`config.mk`:
```
export PLATFORM = ihp-sg13g2
export DESIGN_NAME = vm_ctrl_fsm
export DESIGN_NICKNAME = d
export VERILOG_FILES = /design/src/rtl/vm_pkg.sv /design/src/rtl/tick_counter.sv /design/src/rtl/vm_ctrl_fsm.sv
export SDC_FILE = /design/constraint.sdc
export NUM_CORES = 1
export LEC_CHECK = 0
export BUFFER_PORTS_ARGS = -buffer_cell sg13g2_buf_2
export CAP_MARGIN = 25
export CORE_UTILIZATION = 40
export CTS_CLUSTER_SIZE = 6
export DETAILED_ROUTE_END_ITERATION = 6
export PLACE_DENSITY = 0.68
export SYNTH_ARGS = -nofsm -noshare
export SYNTH_HDL_FRONTEND = slang
export SYNTH_SLANG_ARGS = --single-unit
```
`constraint.sdc`:
```
create_clock -name clk_in -period 1.9 [get_ports clk_in]
set_input_delay 0.19 -clock clk_in [delete_from_list [all_inputs] [get_ports clk_in]]
set_output_delay 0.19 -clock clk_in [all_outputs]
set_load 0.02 [all_outputs]
```
`src/rtl/vm_pkg.sv`:
```
// vm_pkg: definitions shared by the vending-machine controller files.
//   state_e       : controller states (IDLE, COLLECT, DISPENSE, CHANGE)
//   COIN5_VAL     : credit value of the small coin
//   COIN10_VAL    : credit value of the large coin
//   PRICE_DEFAULT : default item price in credit units
//   max_int       : elaboration-time helper used to size the shared tick counter
package vm_pkg;

  typedef enum logic [1:0] {
    IDLE     = 2'd0,
    COLLECT  = 2'd1,
    DISPENSE = 2'd2,
    CHANGE   = 2'd3
  } state_e;

  localparam int COIN5_VAL     = 5;
  localparam int COIN10_VAL    = 10;
  localparam int PRICE_DEFAULT = 25;

  function automatic int max_int(input int a, input int b);
    return (a > b) ? a : b;
  endfunction

endpackage

```
`src/rtl/tick_counter.sv`:
```
// tick_counter: counts 2 Hz tick enables and flags the tick that reaches a
// programmable terminal count. Shared by the inactivity timeout and the
// dispense hold time, so the owner clears it on every phase change.
// Ports:
//   clk_i      : system clock
//   rst_ni     : asynchronous active-low reset
//   clear_i    : synchronous clear (phase entry / coin activity)
//   en_i       : counting enabled in the current phase
//   tick_i     : one-cycle 2 Hz enable
//   terminal_i : terminal count for the current phase
//   done_o     : high in the cycle whose tick makes the count reach terminal_i
module tick_counter #(
  parameter int W = 5
) (
  input  logic         clk_i,
  input  logic         rst_ni,
  input  logic         clear_i,
  input  logic         en_i,
  input  logic         tick_i,
  input  logic [W-1:0] terminal_i,
  output logic         done_o
);

  logic [W-1:0] count_q;
  logic [W:0]   count_inc;

  assign count_inc = {1'b0, count_q} + {{W{1'b0}}, 1'b1};

  // done does not look at clear_i: the owner derives clear_i from its own
  // next state, which in turn depends on done_o.
  assign done_o = en_i && tick_i && (count_inc >= {1'b0, terminal_i});

  always_ff @(posedge clk_i or negedge rst_ni) begin
    if (!rst_ni) begin
      count_q <= '0;
    end else if (clear_i) begin
      count_q <= '0;
    end else if (en_i && tick_i && !count_inc[W]) begin
      count_q <= count_inc[W-1:0];
    end
  end

endmodule

```
`src/rtl/vm_ctrl_fsm.sv`:
```
// vm_ctrl_fsm: vending-machine transaction controller. Accumulates coin
// credit, dispenses when credit covers PRICE, returns change, and refunds on
// cancel or after TIMEOUT_TICKS ticks of coin inactivity. tick_i is a 2 Hz
// enable in the clk_in domain, not a clock.
// Optional build macro: SALES_AUDIT_EN adds the 16-bit sales_cnt_o counter.
// Ports:
//   clk_in         : system clock
//   reset          : asynchronous active-low reset
//   tick_i         : 2 Hz one-cycle enable
//   coin5_i        : 5-unit coin pulse
//   coin10_i       : 10-unit coin pulse
//   cancel_i       : customer cancel pulse
//   credit_o       : current credit
//   dispense_o     : vend actuator
//   change_valid_o : one-cycle strobe qualifying change_amt_o
//   change_amt_o   : change or refund amount
//   sales_cnt_o    : dispense count, wraps at 16 bits (SALES_AUDIT_EN only)
//   busy_o         : high in any state except IDLE
module vm_ctrl_fsm
  import vm_pkg::*;
#(
  parameter int PRICE         = PRICE_DEFAULT,
  parameter int CREDIT_W      = 7,
  parameter int TIMEOUT_TICKS = 20,
  parameter int DISP_TICKS    = 4
) (
  input  logic                clk_in,
  input  logic                reset,
  input  logic                tick_i,
  input  logic                coin5_i,
  input  logic                coin10_i,
  input  logic                cancel_i,
  output logic [CREDIT_W-1:0] credit_o,
  output logic                dispense_o,
  output logic                change_valid_o,
  output logic [CREDIT_W-1:0] change_amt_o,
`ifdef SALES_AUDIT_EN
  output logic [15:0]         sales_cnt_o,
`endif
  output logic                busy_o
);

  localparam int TW = $clog2(max_int(TIMEOUT_TICKS, DISP_TICKS) + 1);
  localparam logic [CREDIT_W-1:0] PRICE_C  = CREDIT_W'(PRICE);
  localparam logic [CREDIT_W-1:0] COIN5_C  = CREDIT_W'(COIN5_VAL);
  localparam logic [CREDIT_W-1:0] COIN10_C = CREDIT_W'(COIN10_VAL);

  state_e              state_q, state_d;
  logic [CREDIT_W-1:0] credit_q, credit_d;
  logic [CREDIT_W-1:0] change_q, change_d;
  logic                dispense_q;
  logic                change_valid_q;
  logic                busy_q;

  logic                coin_any;
  logic                accepting;
  logic [CREDIT_W-1:0] coin_val;
  logic [CREDIT_W:0]   sum;
  logic [CREDIT_W-1:0] credit_add;

  logic                tmr_clear;
  logic                tmr_en;
  logic                tmr_done;
  logic [TW-1:0]       tmr_term;

  assign coin_any  = coin5_i || coin10_i;
  assign accepting = (state_q == IDLE) || (state_q == COLLECT);

  // Both coins in one cycle are both credited.
  always_comb begin
    coin_val = '0;
    if (coin5_i) begin
      coin_val = coin_val + COIN5_C;
    end
    if (coin10_i) begin
      coin_val = coin_val + COIN10_C;
    end
  end

  assign sum        = {1'b0, credit_q} + {1'b0, coin_val};
  assign credit_add = sum[CREDIT_W] ? {CREDIT_W{1'b1}} : sum[CREDIT_W-1:0];

  // Timer is reset on every phase change and on coin activity in COLLECT;
  // it only counts in the two timed phases.
  assign tmr_clear = (state_d != state_q) || ((state_q == COLLECT) && coin_any);
  assign tmr_en    = (state_q == COLLECT) || (state_q == DISPENSE);
  assign tmr_term  = (state_q == DISPENSE) ? TW'(DISP_TICKS) : TW'(TIMEOUT_TICKS);

  tick_counter #(
    .W (TW)
  ) u_tick_counter (
    .clk_i      (clk_in),
    .rst_ni     (reset),
    .clear_i    (tmr_clear),
    .en_i       (tmr_en),
    .tick_i     (tick_i),
    .terminal_i (tmr_term),
    .done_o     (tmr_done)
  );

  always_comb begin
    state_d  = state_q;
    credit_d = credit_q;
    change_d = change_q;
    unique case (state_q)
      IDLE: begin
        if (coin_any) begin
          credit_d = credit_add;
          state_d  = COLLECT;
        end
      end
      COLLECT: begin
        credit_d = credit_add;
        // Reaching the price beats a simultaneous cancel; a coin in the same
        // cycle as the timeout tick restarts the inactivity window.
        if (credit_add >= PRICE_C) begin
          state_d  = DISPENSE;
          change_d = credit_add - PRICE_C;
        end else if (cancel_i || (tmr_done && !coin_any)) begin
          state_d  = CHANGE;
          change_d = credit_add;
        end
      end
      DISPENSE: begin
        if (tmr_done) begin
          state_d = CHANGE;
        end
      end
      CHANGE: begin
        state_d  = IDLE;
        credit_d = '0;
        change_d = '0;
      end
      default: begin
        state_d = IDLE;
      end
    endcase
  end

`ifdef SALES_AUDIT_EN
  logic [15:0] sales_q;
  assign sales_cnt_o = sales_q;
`endif

  always_ff @(posedge clk_in or negedge reset) begin
    if (!reset) begin
      state_q        <= IDLE;
      credit_q       <= '0;
      change_q       <= '0;
      dispense_q     <= 1'b0;
      change_valid_q <= 1'b0;
      busy_q         <= 1'b0;
`ifdef SALES_AUDIT_EN
      sales_q        <= '0;
`endif
    end else begin
      state_q        <= state_d;
      credit_q       <= credit_d;
      change_q       <= change_d;
      dispense_q     <= (state_d == DISPENSE);
      change_valid_q <= (state_d == CHANGE);
      busy_q         <= (state_d != IDLE);
`ifdef SALES_AUDIT_EN
      if ((state_q != DISPENSE) && (state_d == DISPENSE)) begin
        sales_q <= sales_q + 16'd1;
      end
`endif
    end
  end

  assign credit_o       = credit_q;
  assign change_amt_o   = change_q;
  assign dispense_o     = dispense_q;
  assign change_valid_o = change_valid_q;
  assign busy_o         = busy_q;

  // Saturation is only a safety net; legal parameters never reach it.
  a_credit_no_overflow: assert property (
    @(posedge clk_in) disable iff (!reset)
    (accepting && coin_any) |-> !sum[CREDIT_W]
  );

endmodule

```
* Word level (Yosys, flattened, before mapping)
Index checks and enable logic that the tools add are counted.
** Storage, ports and cells
- Bits of input ports :: 6
- Flip-flop bits (word level) :: 24
- Output and inout bits :: 17
** Operators by class
- Multiplexer cells :: 16
- Add/subtract/negate cells :: 4
- Reductions and logical operators :: 18
- Magnitude comparators :: 2
- Equal/unequal tests :: 8
** Operators with widths (count)
- 2-to-1 mux 7 bit :: 5
- one-hot mux 7 bit (3 select lines) :: 1
- 2-to-1 mux 5 bit :: 3
- one-hot mux 7 bit (2 select lines) :: 1
- adder 7 x 7 -> 8 bit :: 1
- equality test 2 bit, second input constant :: 4
- 2-to-1 mux 2 bit :: 4
- one-hot mux 2 bit (4 select lines) :: 1
- adder 7 x 4 -> 7 bit, second input constant :: 1
- greater-or-equal comparator 7 x 5 -> 1 bit, second input constant :: 1
- subtractor 7 x 5 -> 7 bit, second input constant :: 1
- adder 5 x 1 -> 6 bit, second input constant :: 1
- greater-or-equal comparator 6 x 5 -> 1 bit :: 1
- nonzero test 2 bit :: 3
- logical AND 1 bit :: 5
- logical OR 1 bit :: 4
- AND reduction 2 bit :: 2
- 2-to-1 mux 3 bit :: 1
- != test 3 x 1 -> 1 bit, second input constant :: 1
- nonzero test 3 bit :: 1
- equality test 2 x 1 -> 1 bit, second input constant :: 1
- logical NOT 1 bit :: 2
- logical NOT 2 bit :: 1
- != test 2 bit :: 1
- != test 2 bit, second input constant :: 1

* Longest topological paths before layout
Gate-level depths: netlist of the first run.
- Depth after elaboration :: 12
- Depth in mapped cells :: 9
- Gate-level depth less buffers :: 7

* By module
A second synthesis of the first run with hierarchy kept.
** Second synthesis, totals
- Cell total of the unflattened synthesis :: 234
- Area, all modules :: 3263.8 um^2
** Modules (own cells, without submodules)
- vm_ctrl_fsm :: cells each 184, area an instance 2563.5 um^2, instances 1
- tick_counter :: cells each 50, area an instance 700.3 um^2, instances 1

* Worst setup path before layout of the first run
OpenSTA, ideal clock, no wires.
- Path kind :: flip-flop to flip-flop
- Start :: register credit_q[0] (netlist: credit_o[0])
- End :: register change_q[2] (netlist: change_amt_o[2])
- Setup slack :: 0.383 ns
- Period minus slack after synthesis :: 1.517 ns
- Data arrival time :: 1.400 ns
- Cell stages (with the launch flop) :: 10
- Cells stage by stage :: dfrbpq_1 > buf_4 > o21ai_1 > a221oi_1 > buf_2 > mux2_1 > a221oi_1 > nor3_1 > nor3_1 > a21o_1
** Between the ends
- Cells in the longest elaborated chain, start to end :: 5
- Elaborated cells on any way between the ends :: 9
- Classes of those cells :: add/sub: 2; order compare: 1; eq/ne: 1; mux: 4; reduce/logical: 1
** Ends and longest elaborated chain
- from (decl) :: line vm_ctrl_fsm.sv:49 : logic [CREDIT_W-1:0] credit_q, credit_d;
- from (signal assigned) :: line vm_ctrl_fsm.sv:158 : credit_q <= credit_d;
- adder 7 x 7 -> 8 bit * :: line vm_ctrl_fsm.sv:80 : assign sum = {1'b0, credit_q} + {1'b0, coin_val};
- 2-to-1 mux 7 bit * :: line vm_ctrl_fsm.sv:81 : assign credit_add = sum[CREDIT_W] ? {CREDIT_W{1'b1}} : sum[CREDIT_W-1:0];
- subtractor 7 x 5 -> 7 bit (tied with other cells) :: line vm_ctrl_fsm.sv:118 : change_d = credit_add - PRICE_C;
- 2-to-1 mux 7 bit / != test 3 x 1 -> 1 bit (equally long branches)
- one-hot mux 7 bit (2 select lines) / AND reduction 2 bit (equally long branches)
- to (signal assigned) :: line vm_ctrl_fsm.sv:159 : change_q <= change_d;
- to (decl) :: line vm_ctrl_fsm.sv:50 : logic [CREDIT_W-1:0] change_q, change_d;
Every way passes the cells marked *; elsewhere a longest branch is shown, timed or not. The select of a mux whose other input is x is not followed.
A chain may end at the register's enable or synchronous reset.

* Worst setup path after layout of the first run
- Start :: register credit_q[1] (netlist: credit_o[1])
- End :: register change_valid_q (netlist: change_valid_o)
** Between the ends
- Cells in the longest elaborated chain, start to end :: 6
** Ends and longest elaborated chain
- adder 7 x 7 -> 8 bit :: line vm_ctrl_fsm.sv:80
- 2-to-1 mux 7 bit :: line vm_ctrl_fsm.sv:81
- greater-or-equal comparator 7 x 5 -> 1 bit :: line vm_ctrl_fsm.sv:116 : if (credit_add >= PRICE_C) begin
- 2-to-1 mux 2 bit :: line vm_ctrl_fsm.sv:116
- one-hot mux 2 bit (4 select lines) :: line vm_ctrl_fsm.sv:105 : unique case (state_q)
- equality test 2 bit :: line vm_ctrl_fsm.sv:161 : change_valid_q <= (state_d == CHANGE);
- to (signal assigned) :: line vm_ctrl_fsm.sv:161
- to (decl) :: line vm_ctrl_fsm.sv:52 : logic change_valid_q;
Every way passes these cells.

==> results.ini, run 1 <==
[logic_synthesis]
synthMuxAreaShare_pct=0.575
synth_warnings=1
synth-xor-area-share_pct=4.14
synthTopCellsByArea=dfrbpq_1, a21oi_1, a21o_1, o21ai_1, nor2_1
synth_largest_area_cell=dfrbpq_1
yosys-top-cells-count=dfrbpq_1, a21oi_1, o21ai_1, nor2_1, nand2_1
synth.net_count=227
synth_simple_gate_area_share_pct=28.3
yosysMostFrequentCell=dfrbpq_1
syn_area_per_cell_um2=14.3
synth_ff_type=dfrbpq_1
synth_cell_types=30
synth-compound-area-share_pct=23.9
yosysSeqAreaShare_pct=37.3
synthCells=221
ys_ff_latch=24
synth_comb_area_leader=simple AND/OR/NAND/NOR gates
syn_area_um2=3160
synth_top_area_share_pct=37.3

[worst_setup_path]
critPathArrivalTime_ps=1800
reg2reg_from=credit_o[1]
path_class=flop to flop
cp_max_fo=8
worstPathRequired_ps=1980
crit_start=credit_o[1]
crit_path_start_kind=flop
end_kind=flop

[sta]
tns_ps=0
finalCritPeriodShare_pct=90.5
period_minus_slack_ps=1720
fin_skew_ps=7.00
tightest_slew_ps=376
final_max_slew_viol_count=0
drv_fanout=0
hold_viol_final=0
grt_setup_unrepaired=no
fmaxAchievable_mhz=581
setup_viol=0
slew_headroom_pct=85.0

[outcome]
status=finished clean

[routing]
routed_wl_mm=6.15
wl_per_cell_um=23.7
vias=1659
final_antenna_net_count=0
drc=0
viasPerCell=6.38
first_pass_iters=4
drtIter0Drc=66

[placed_design]
placed_cells=253
portBuffers=22
hpwl_mm=4.85
place_congestion=0.469

[global_routing]
antenna_found_initial=0
grt_max_degree=9
grt_pass1_wl_mm=10.3
grt_overflow=0
grt_pass1_vias=1697
track_usage_pct=5.73

[floorplanning]
core.rowCount=23
num_io_pins=23
taps=0
fp.dieH_um=124
core_area_um2=7680
start_util_pct=41.1
die_x_um=124
dieArea_um2=15300

[cts]
root_buffer=buf_4
clock_latency_ps=200
cts_tree=done
cts-hold-fix-buffers=0
ctsHtreeMaxLevel=2
clk_pin_slew_ps=40
cts_buffers=5
clockBufferDepth=2
cts.sinks=24

[pwr]
max-vdd-ir-drop_v=0.00485
leakage_uw=0.277
fin_total_pwr_uw=2600
powerDensity_nw_per_um2=753

[final_layout]
fillCellCount=485
fin_cells=260
diodes=0
area_growth_pct=9.55
nNetsFinal=268
drive_above_1_share_pct=12.7

[hold_path]
min_path_type=input port to async pin

[run]
drv_cap=0

routing by layer:
| layer | track usage, % | routed length, um |
|---|---|---|
| Metal2 | 14.2 | 3180 |
| Metal4 | 0 | 89 |
| Metal3 | 9.35 | 2880 |
| Metal5 | 0 | 0 |
layout make-up:
class	count	area [um^2]	area share, %
multi-input combinational	178	1790	51.9
sequential	24	1180	34.0
timing repair buffer	46	376	10.9
clock buffer	5	72.6	2.10
inverter	7	38.1	1.10
cell usage in the layout (no fill, tap or decap), drive strengths merged:
cell type	Yosys	final
nor2b	5	5
a22oi	1	1
nand2b	8	8
or3	1	1
xor2	4	4
buf	12	51
inv	7	7
xnor2	5	5
nand2	18	18
nand4	4	4
nor4	9	9
mux2	1	1
nor2	19	19
nand3	2	2
nor3	6	6
or2	9	9
nand3b	4	4
dfrbpq	24	24
a221oi	5	5
a21o	16	16
or4	1	1
a21oi	27	27
o21ai	22	22
and2	7	7
and4	4	4
cells by family after synthesis:
logic type             Yosys count
AO/OA/AOI/OAI                   71
XOR/XNOR                         9
buffers and inverters           19
flip-flops                      24
multiplexers                     1
AND/OR/NAND/NOR                 97
worst paths after layout:
kind / slack, ps / endpoint / cells past startpoint
max: 180 / change_valid_o / 9
min reg2reg: 310 / change_amt_o[2] / 1
min: 210 / u_tick_counter.count_q[0] / 1
max in group asynchronous: 1220 / credit_o[0] / 3
max reg2reg: 180 / change_valid_o / 9
min in group clk_in: 290 / change_valid_o / 4
repair_timing:
item                                   in CTS  in global routing
setup buffers                               0                  2
resized for setup                           0                  0
endpoints found under the hold margin       0                  0
setup endpoints to repair                   0                  7
worst max-delay path, stage by stage (launching register included):
cell and delay [ps]:
dfrbpq_1 260, buf_1 130, nand3b_1 130, and4_1 130
nor4_2 260, a21oi_2 220, a21oi_2 170, buf_2 130
nor2_1 50, a21o_1 120
power by group:
group	switching, uW	total, uW	internal (uW)
Clock	109	206	97.1
Combinational	790	1320	533
Sequential	122	1070	951
Total	1020	2600	1580
registers in the layout, indices dropped and copies added (netlist names):
signal and cells:
change_valid_o 1, change_amt_o 7, u_tick_counter.count_q 5, state_q 2
credit_o 7, dispense_o 1, busy_o 1
per-stage QoR:
stage	cell area [um^2]	worst slack [ps]	util, %	hold WS, ps
after floorplan	3160	383	-	287
after global placement	3370	190	43.9	302
after detailed placement	3370	160	43.9	303
after CTS	3440	163	44.8	209
after global routing	3460	9.73	45.0	214
final	3460	180	45.0	210
Power figures use the tool's default switching activity.
==> run 2, diff against run 1 <==
PLACE_DENSITY = 0.7   (was 0.68)
clock period = 1.45 ns   (was 1.9 ns; I/O delays follow)
==> results.ini, run 2 (synthesis gave the netlist of run 1 again) <==
[outcome]
status=finished, violations left  ; was finished clean
violations=negative setup slack

[hold_path]
min_path_type=input port to async pin  ; unchanged

[final_layout]
diodes=0  ; unchanged
fin_util_pct=52.3  ; was 45.0%
nNetsFinal=318  ; was 268
drive_above_1_share_pct=22.4  ; was 12.7%
final_common_cell=buf_1  ; was dfrbpq_1
final_cell_mix=buf_1, buf_2, o21ai_1  ; was dfrbpq_1, a21oi_1, buf_2, buf_1, o21ai_1
area_growth_pct=27.2  ; was 9.55%

[global_routing]
antenna_found_initial=0  ; unchanged
grt_max_degree=9  ; unchanged
grt_overflow=0  ; unchanged
track_usage_pct=6.14  ; was 5.73%
grt_pass1_vias=1836  ; was 1,697
grt_pass1_wl_mm=10.9  ; was 10.3 mm

[placed_design]
place_congestion=0.467  ; was 0.469
portBuffers=22  ; unchanged
hpwl_mm=5.39  ; was 4.85 mm
pre_cts_ws_ps=-27.1  ; was 160 ps

[floorplanning]
die_x_um=124  ; unchanged
dieArea_um2=15300  ; unchanged
core.rowCount=23  ; unchanged
taps=0  ; unchanged
num_io_pins=23  ; unchanged
start_util_pct=41.1  ; unchanged
fp.dieH_um=124  ; unchanged
core_area_um2=7680  ; unchanged

[sta]
finalCritPeriodShare_pct=103  ; was 90.5%
setup_viol=6  ; was 0
fmaxAchievable_mhz=669  ; was 581 MHz
period_minus_slack_ps=1490  ; was 1720 ps
drv_fanout=0  ; unchanged
setup_ws_ps=-44.5  ; was 180 ps
final_max_slew_viol_count=0  ; unchanged
hold_viol_final=0  ; unchanged
fin_skew_ps=3.23  ; was 7.00 ps
slew_headroom_pct=91.0  ; was 85.0%
grt_setup_unrepaired=yes  ; was no
tightest_slew_ps=225  ; was 376 ps

[pwr]
max-vdd-ir-drop_v=0.00727  ; was 0.00485 V
leakage_uw=0.248  ; was 0.277 uW
powerDensity_nw_per_um2=997  ; was 753 nW/um^2

[worst_setup_path]
path_delay_family=compound AO/OA/AOI/OAI gates  ; was simple AND/OR/NAND/NOR gates
crit_path_start_kind=flop  ; unchanged
crit_chain=buf_2 > o21ai_1 > a221oi_1 > or4_1 > a21o_1 > o21ai_1 > buf_2 > a21oi_1 > a21o_1  ; was buf_1 > nand3b_1 > and4_1 > nor4_2 > a21oi_2 > a21oi_2 > buf_2 > nor2_1 > a21o_1
worstPathRequired_ps=1530  ; was 1980 ps
critPathArrivalTime_ps=1580  ; was 1800 ps
cpPeakStageDelay_ps=240  ; was 260 ps
critPathBufInv=2  ; unchanged
end_kind=flop  ; unchanged
cp_max_fo=6  ; was 8
slowest_stage=or4_1  ; was dfrbpq_1
regToRegSetupSlack_ps=-40  ; was 180 ps
path_class=flop to flop  ; unchanged

[cts]
root_buffer=buf_4  ; unchanged
cts.sinks=24  ; unchanged
clock_latency_ps=200  ; about the same
clk_pin_slew_ps=50  ; was 40 ps
ctsHtreeMaxLevel=2  ; unchanged
cts-hold-fix-buffers=0  ; unchanged
cts_buffers=5  ; unchanged
cts_tree=done  ; unchanged
clockBufferDepth=2  ; unchanged

[routing]
drc=0  ; unchanged
final_antenna_net_count=0  ; unchanged
wl_per_cell_um=22.4  ; was 23.7 um
viasPerCell=6.00  ; was 6.38
first_pass_iters=4  ; unchanged
drtIter0Drc=100  ; was 66
routed_wl_mm=7.00  ; was 6.15 mm
vias=1878  ; was 1,659

[run]
drv_cap=0  ; unchanged

==> run 2: worst register-to-register path: stages, from the launching register on <==
cell      delay [ps]
dfrbpq_2         220
buf_2             90
o21ai_1          110
a221oi_1         110
or4_1            240
a21o_1           150
o21ai_1          150
buf_2            120
a21oi_1           60
a21o_1           120
==> run 2: final timing paths <==
path                                 start  cells after the start         endpoint
min                                  reset                      1  change_amt_o[0]
min reg2reg                change_amt_o[2]                      1  change_amt_o[2]
min in group clk_in                 tick_i                      4   change_valid_o
max reg2reg                    credit_o[1]                      9  change_amt_o[4]
max in group asynchronous            reset                      2      credit_o[6]
max                            credit_o[1]                      9  change_amt_o[4]
==> run 2: repair_timing <==
action / 4_1_cts / 5_1_grt
setup buffers: 2 / 10
gates resized for setup: 0 / 19
setup endpoints to repair: 5 / 17
pin swaps: 4 / 26
endpoints found under the hold margin: 0 / 0
==> run 2: power by group <==
part           switching (uW)  internal [uW]
combinational            1280           1060
sequential                103           1250
clock                     152            151
total                    1540           2460
==> run 2: area by class of cell <==
| cell class | instances | area [um^2] |
|---|---|---|
| fillers | 460 | 3670 |
| multi-input cells | 178 | 1860 |
| flip-flops and latches | 24 | 1180 |
| repair buffers | 96 | 835 |
| clock buffers | 8 | 94.3 |
| inverters | 7 | 38.1 |
==> run 2: routing by layer <==
layer	vias up	routed length, um	GRT usage, %
Metal1	986	-	-
Metal2	835	3700	15.9
Metal3	55	2980	9.45
Metal4	2	292	0.0923
Metal5	-	26	0
==> run 2: stage by stage <==
step / hold slack, ps / cells / total power, uW / TNS, ps / instance area [um^2]
global placement: 301 / 293 / 3470 / 0 / 3730
floorplan: 242 / 221 / 2740 / -8.16 / 3190
global route: 195 / 313 / 4290 / -1430 / 4010
finish: 199 / 313 / 4000 / -157 / 4010
CTS: 200 / 303 / 3820 / -73.1 / 3840
detailed placement: 305 / 293 / 3500 / -91.8 / 3730
==> run 3, diff against run 2 <==
ABC_AREA = 1   (was not set)
PLACE_DENSITY = 0.71   (was 0.7)
==> results.ini, run 3 <==
[pwr]
leakage_uw=0.181  ; was 0.248 uW
powerDensity_nw_per_um2=1090  ; was 997 nW/um^2
max-vdd-ir-drop_v=0.0172  ; was 0.00727 V
fin_total_pwr_uw=3680  ; was 4000 uW

[worst_setup_path]
r2r_cells=15  ; was 9
end_kind=flop  ; unchanged
critPathBufInv=3  ; was 2
reg2reg_from=credit_o[0]  ; was credit_o[1]
crit_path_start_kind=flop  ; unchanged
path_class=flop to flop  ; unchanged
path_delay_family=simple AND/OR/NAND/NOR gates  ; was compound AO/OA/AOI/OAI gates
r2r-end=busy_o  ; was change_amt_o[4]
regToRegSetupSlack_ps=-180  ; was -40 ps
worstPathRequired_ps=1530  ; about the same
crit_chain=nand2_2 > o21ai_1 > nand2_1 > nand2_2 > nand2_2 > nand2_2 > buf_1 > nand3_1 > a21oi_2 > nand4_1 > nand2_2 > buf_1 > inv_2 > nor2_2 > nand2b_1  ; was buf_2 > o21ai_1 > a221oi_1 > or4_1 > a21o_1 > o21ai_1 > buf_2 > a21oi_1 > a21o_1
cpPeakStageDelay_ps=200  ; was 240 ps
critPathArrivalTime_ps=1710  ; was 1580 ps
path_common_cell=nand2_2
slowest_stage=dfrbpq_2  ; was or4_1
cp_max_fo=5  ; was 6

[hold_path]
min_path_type=input port to async pin  ; unchanged

[final_layout]
diodes=0  ; unchanged
final_common_cell=buf_1  ; unchanged
fin_area_um2=3390  ; was 4010 um^2
drive_above_1_share_pct=25.1  ; was 22.4%
fin_util_pct=56.2  ; was 52.3%
area_growth_pct=31.2  ; was 27.2%
nNetsFinal=276  ; was 318
final_cell_mix=buf_1, nand2_1, buf_2  ; was buf_1, buf_2, o21ai_1

[cts]
ctsHtreeMaxLevel=2  ; unchanged
cts-hold-fix-buffers=0  ; unchanged
cts.sinks=24  ; unchanged
clk_pin_slew_ps=50  ; about the same
cts_tree=done  ; unchanged
clockBufferDepth=2  ; unchanged
cts_buffers=5  ; unchanged
root_buffer=buf_4  ; unchanged
clock_latency_ps=190  ; was 200 ps

[sta]
period_minus_slack_ps=1630  ; was 1490 ps
drv_fanout=0  ; unchanged
fin_skew_ps=3.19  ; was 3.23 ps
grt_setup_unrepaired=yes  ; unchanged
finalCritPeriodShare_pct=113  ; was 103%
setup_ws_ps=-184  ; was -44.5 ps
tightest_slew_ps=218  ; was 225 ps
hold_viol_final=0  ; unchanged
slew_headroom_pct=91.3  ; was 91.0%
setup_viol=16  ; was 6
fmaxAchievable_mhz=612  ; was 669 MHz
final_max_slew_viol_count=0  ; unchanged

[logic_synthesis]
ys_ff_latch=24  ; unchanged
synth_ff_type=dfrbpq_1  ; unchanged
synth-compound-area-share_pct=10.4  ; was 23.9%
synth-xor-area-share_pct=7.31  ; was 4.14%
synth_cell_types=21  ; was 30
synth_top_area_share_pct=45.5  ; was 37.3%
syn_area_per_cell_um2=14.4  ; was 14.3 um^2
synth_simple_gate_area_share_pct=29.9  ; was 28.3%
yosysMostFrequentCell=nand2_1  ; was dfrbpq_1
yosys-top-cells-count=nand2_1, dfrbpq_1, inv_1, nor2_1, o21ai_1  ; was dfrbpq_1, a21oi_1, o21ai_1, nor2_1, nand2_1
synth_comb_area_leader=simple AND/OR/NAND/NOR gates  ; unchanged
synth.net_count=185  ; was 227
synth_warnings=1  ; unchanged
synthMuxAreaShare_pct=0.703  ; was 0.575%
synth_largest_area_cell=dfrbpq_1  ; unchanged
synthTopCellsByArea=dfrbpq_1, nand2_1, nor2_1, inv_1, xnor2_1  ; was dfrbpq_1, a21oi_1, a21o_1, o21ai_1, nor2_1
syn_area_um2=2580  ; was 3160 um^2
synthCells=179  ; was 221
yosysSeqAreaShare_pct=45.5  ; was 37.3%

[floorplanning]
taps=0  ; unchanged
fp.dieH_um=115  ; was 124 um
dieArea_um2=13300  ; was 15,300 um^2
core.rowCount=20  ; was 23
start_util_pct=42.9  ; was 41.1%
num_io_pins=23  ; unchanged
die_x_um=115  ; was 124 um
core_area_um2=6020  ; was 7680 um^2

[global_routing]
track_usage_pct=5.42  ; was 6.14%
grt_overflow=0  ; unchanged
grt_pass1_wl_mm=8.40  ; was 10.9 mm
grt_pass1_vias=1433  ; was 1,836
antenna_found_initial=0  ; unchanged
grt_max_degree=9  ; unchanged

[routing]
first_pass_iters=4  ; unchanged
final_antenna_net_count=0  ; unchanged
routed_wl_mm=5.19  ; was 7.00 mm
drc=0  ; unchanged
viasPerCell=5.35  ; was 6.00
wl_per_cell_um=19.2  ; was 22.4 um
vias=1451  ; was 1,878
drtIter0Drc=137  ; was 100

[run]
drv_cap=0  ; unchanged

[placed_design]
placed_area_um2=3110  ; was 3730 um^2
portBuffers=22  ; unchanged
pre_cts_ws_ps=-155  ; was -27.1 ps
hpwl_mm=3.85  ; was 5.39 mm
place_congestion=0.460  ; was 0.467

[outcome]
violations=negative setup slack  ; unchanged
status=finished, violations left  ; unchanged

run 3: metrics by stage:
step | TNS [ps] | instances | hold slack (ps)
2_1_floorplan | -349 | 179 | 242
3_3_place_gp | -751 | 246 | 289
3_5_place_dp | -1810 | 246 | 282
4_1_cts | -1380 | 262 | 195
5_1_grt | -5020 | 271 | 191
6_report | -2600 | 271 | 194
run 3: worst max-delay path by stage:
stage | endpoint | from | slack (ps) | depth (start not counted)
3_5_place_dp | u_tick_counter.count_q[2] | coin10_i | -160 | 17
6_report | busy_o | credit_o[0] | -180 | 15
3_3_place_gp | u_tick_counter.count_q[4] | coin5_i | -60 | 14
5_1_grt | busy_o | credit_o[0] | -340 | 15
2_1_floorplan | u_tick_counter.count_q[0] | credit_o[1] | -60 | 16
4_1_cts | u_tick_counter.count_q[2] | credit_o[1] | -110 | 16
run 3: cell families (layout without fill, tap and decap cells):
family,count (synthesis),in the layout
flops,24,24
xor+xnor,13,13
simple gates,88,88
compound gates,27,27
mux,1,1
buf+inv,26,118
run 3: what timing repair did:
action                                 4_1_cts  5_1_grt
setup endpoints to repair                   16       20
setup buffers                                9       13
gates cloned                                 0        0
pin swaps                                    2       10
endpoints found under the hold margin        0        0
gates resized for setup                      8        9
run 3: worst reg2reg max path, stage delays in order, from the launching register on:
cell and delay [ps]:
dfrbpq_2 200, nand2_2 60, o21ai_1 120, nand2_1 90, nand2_2 50, nand2_2 60
nand2_2 60, buf_1 70, nand3_1 110, a21oi_2 150, nand4_1 180, nand2_2 70
buf_1 90, inv_2 60, nor2_2 100, nand2b_1 60
run 3: power breakdown:
part | internal (uW) | switching (uW)
Combinational | 868 | 1160
Clock | 150 | 137
Sequential | 1270 | 99.7
run 3: layout make-up:
type	count	area [um^2]
fill	348	2640
multi-input combinational	129	1290
sequential	24	1180
timing repair buffer	86	688
inverter	24	136
clock buffer	8	94.3
run 3: routing by layer:
metal / wire length [um] / track usage, % / vias up
Metal1: - / - / 779
Metal2: 2800 / 14.6 / 622
Metal3: 2060 / 7.96 / 50
Metal4: 333 / 0 / 0
Metal5: 0 / 0 / -
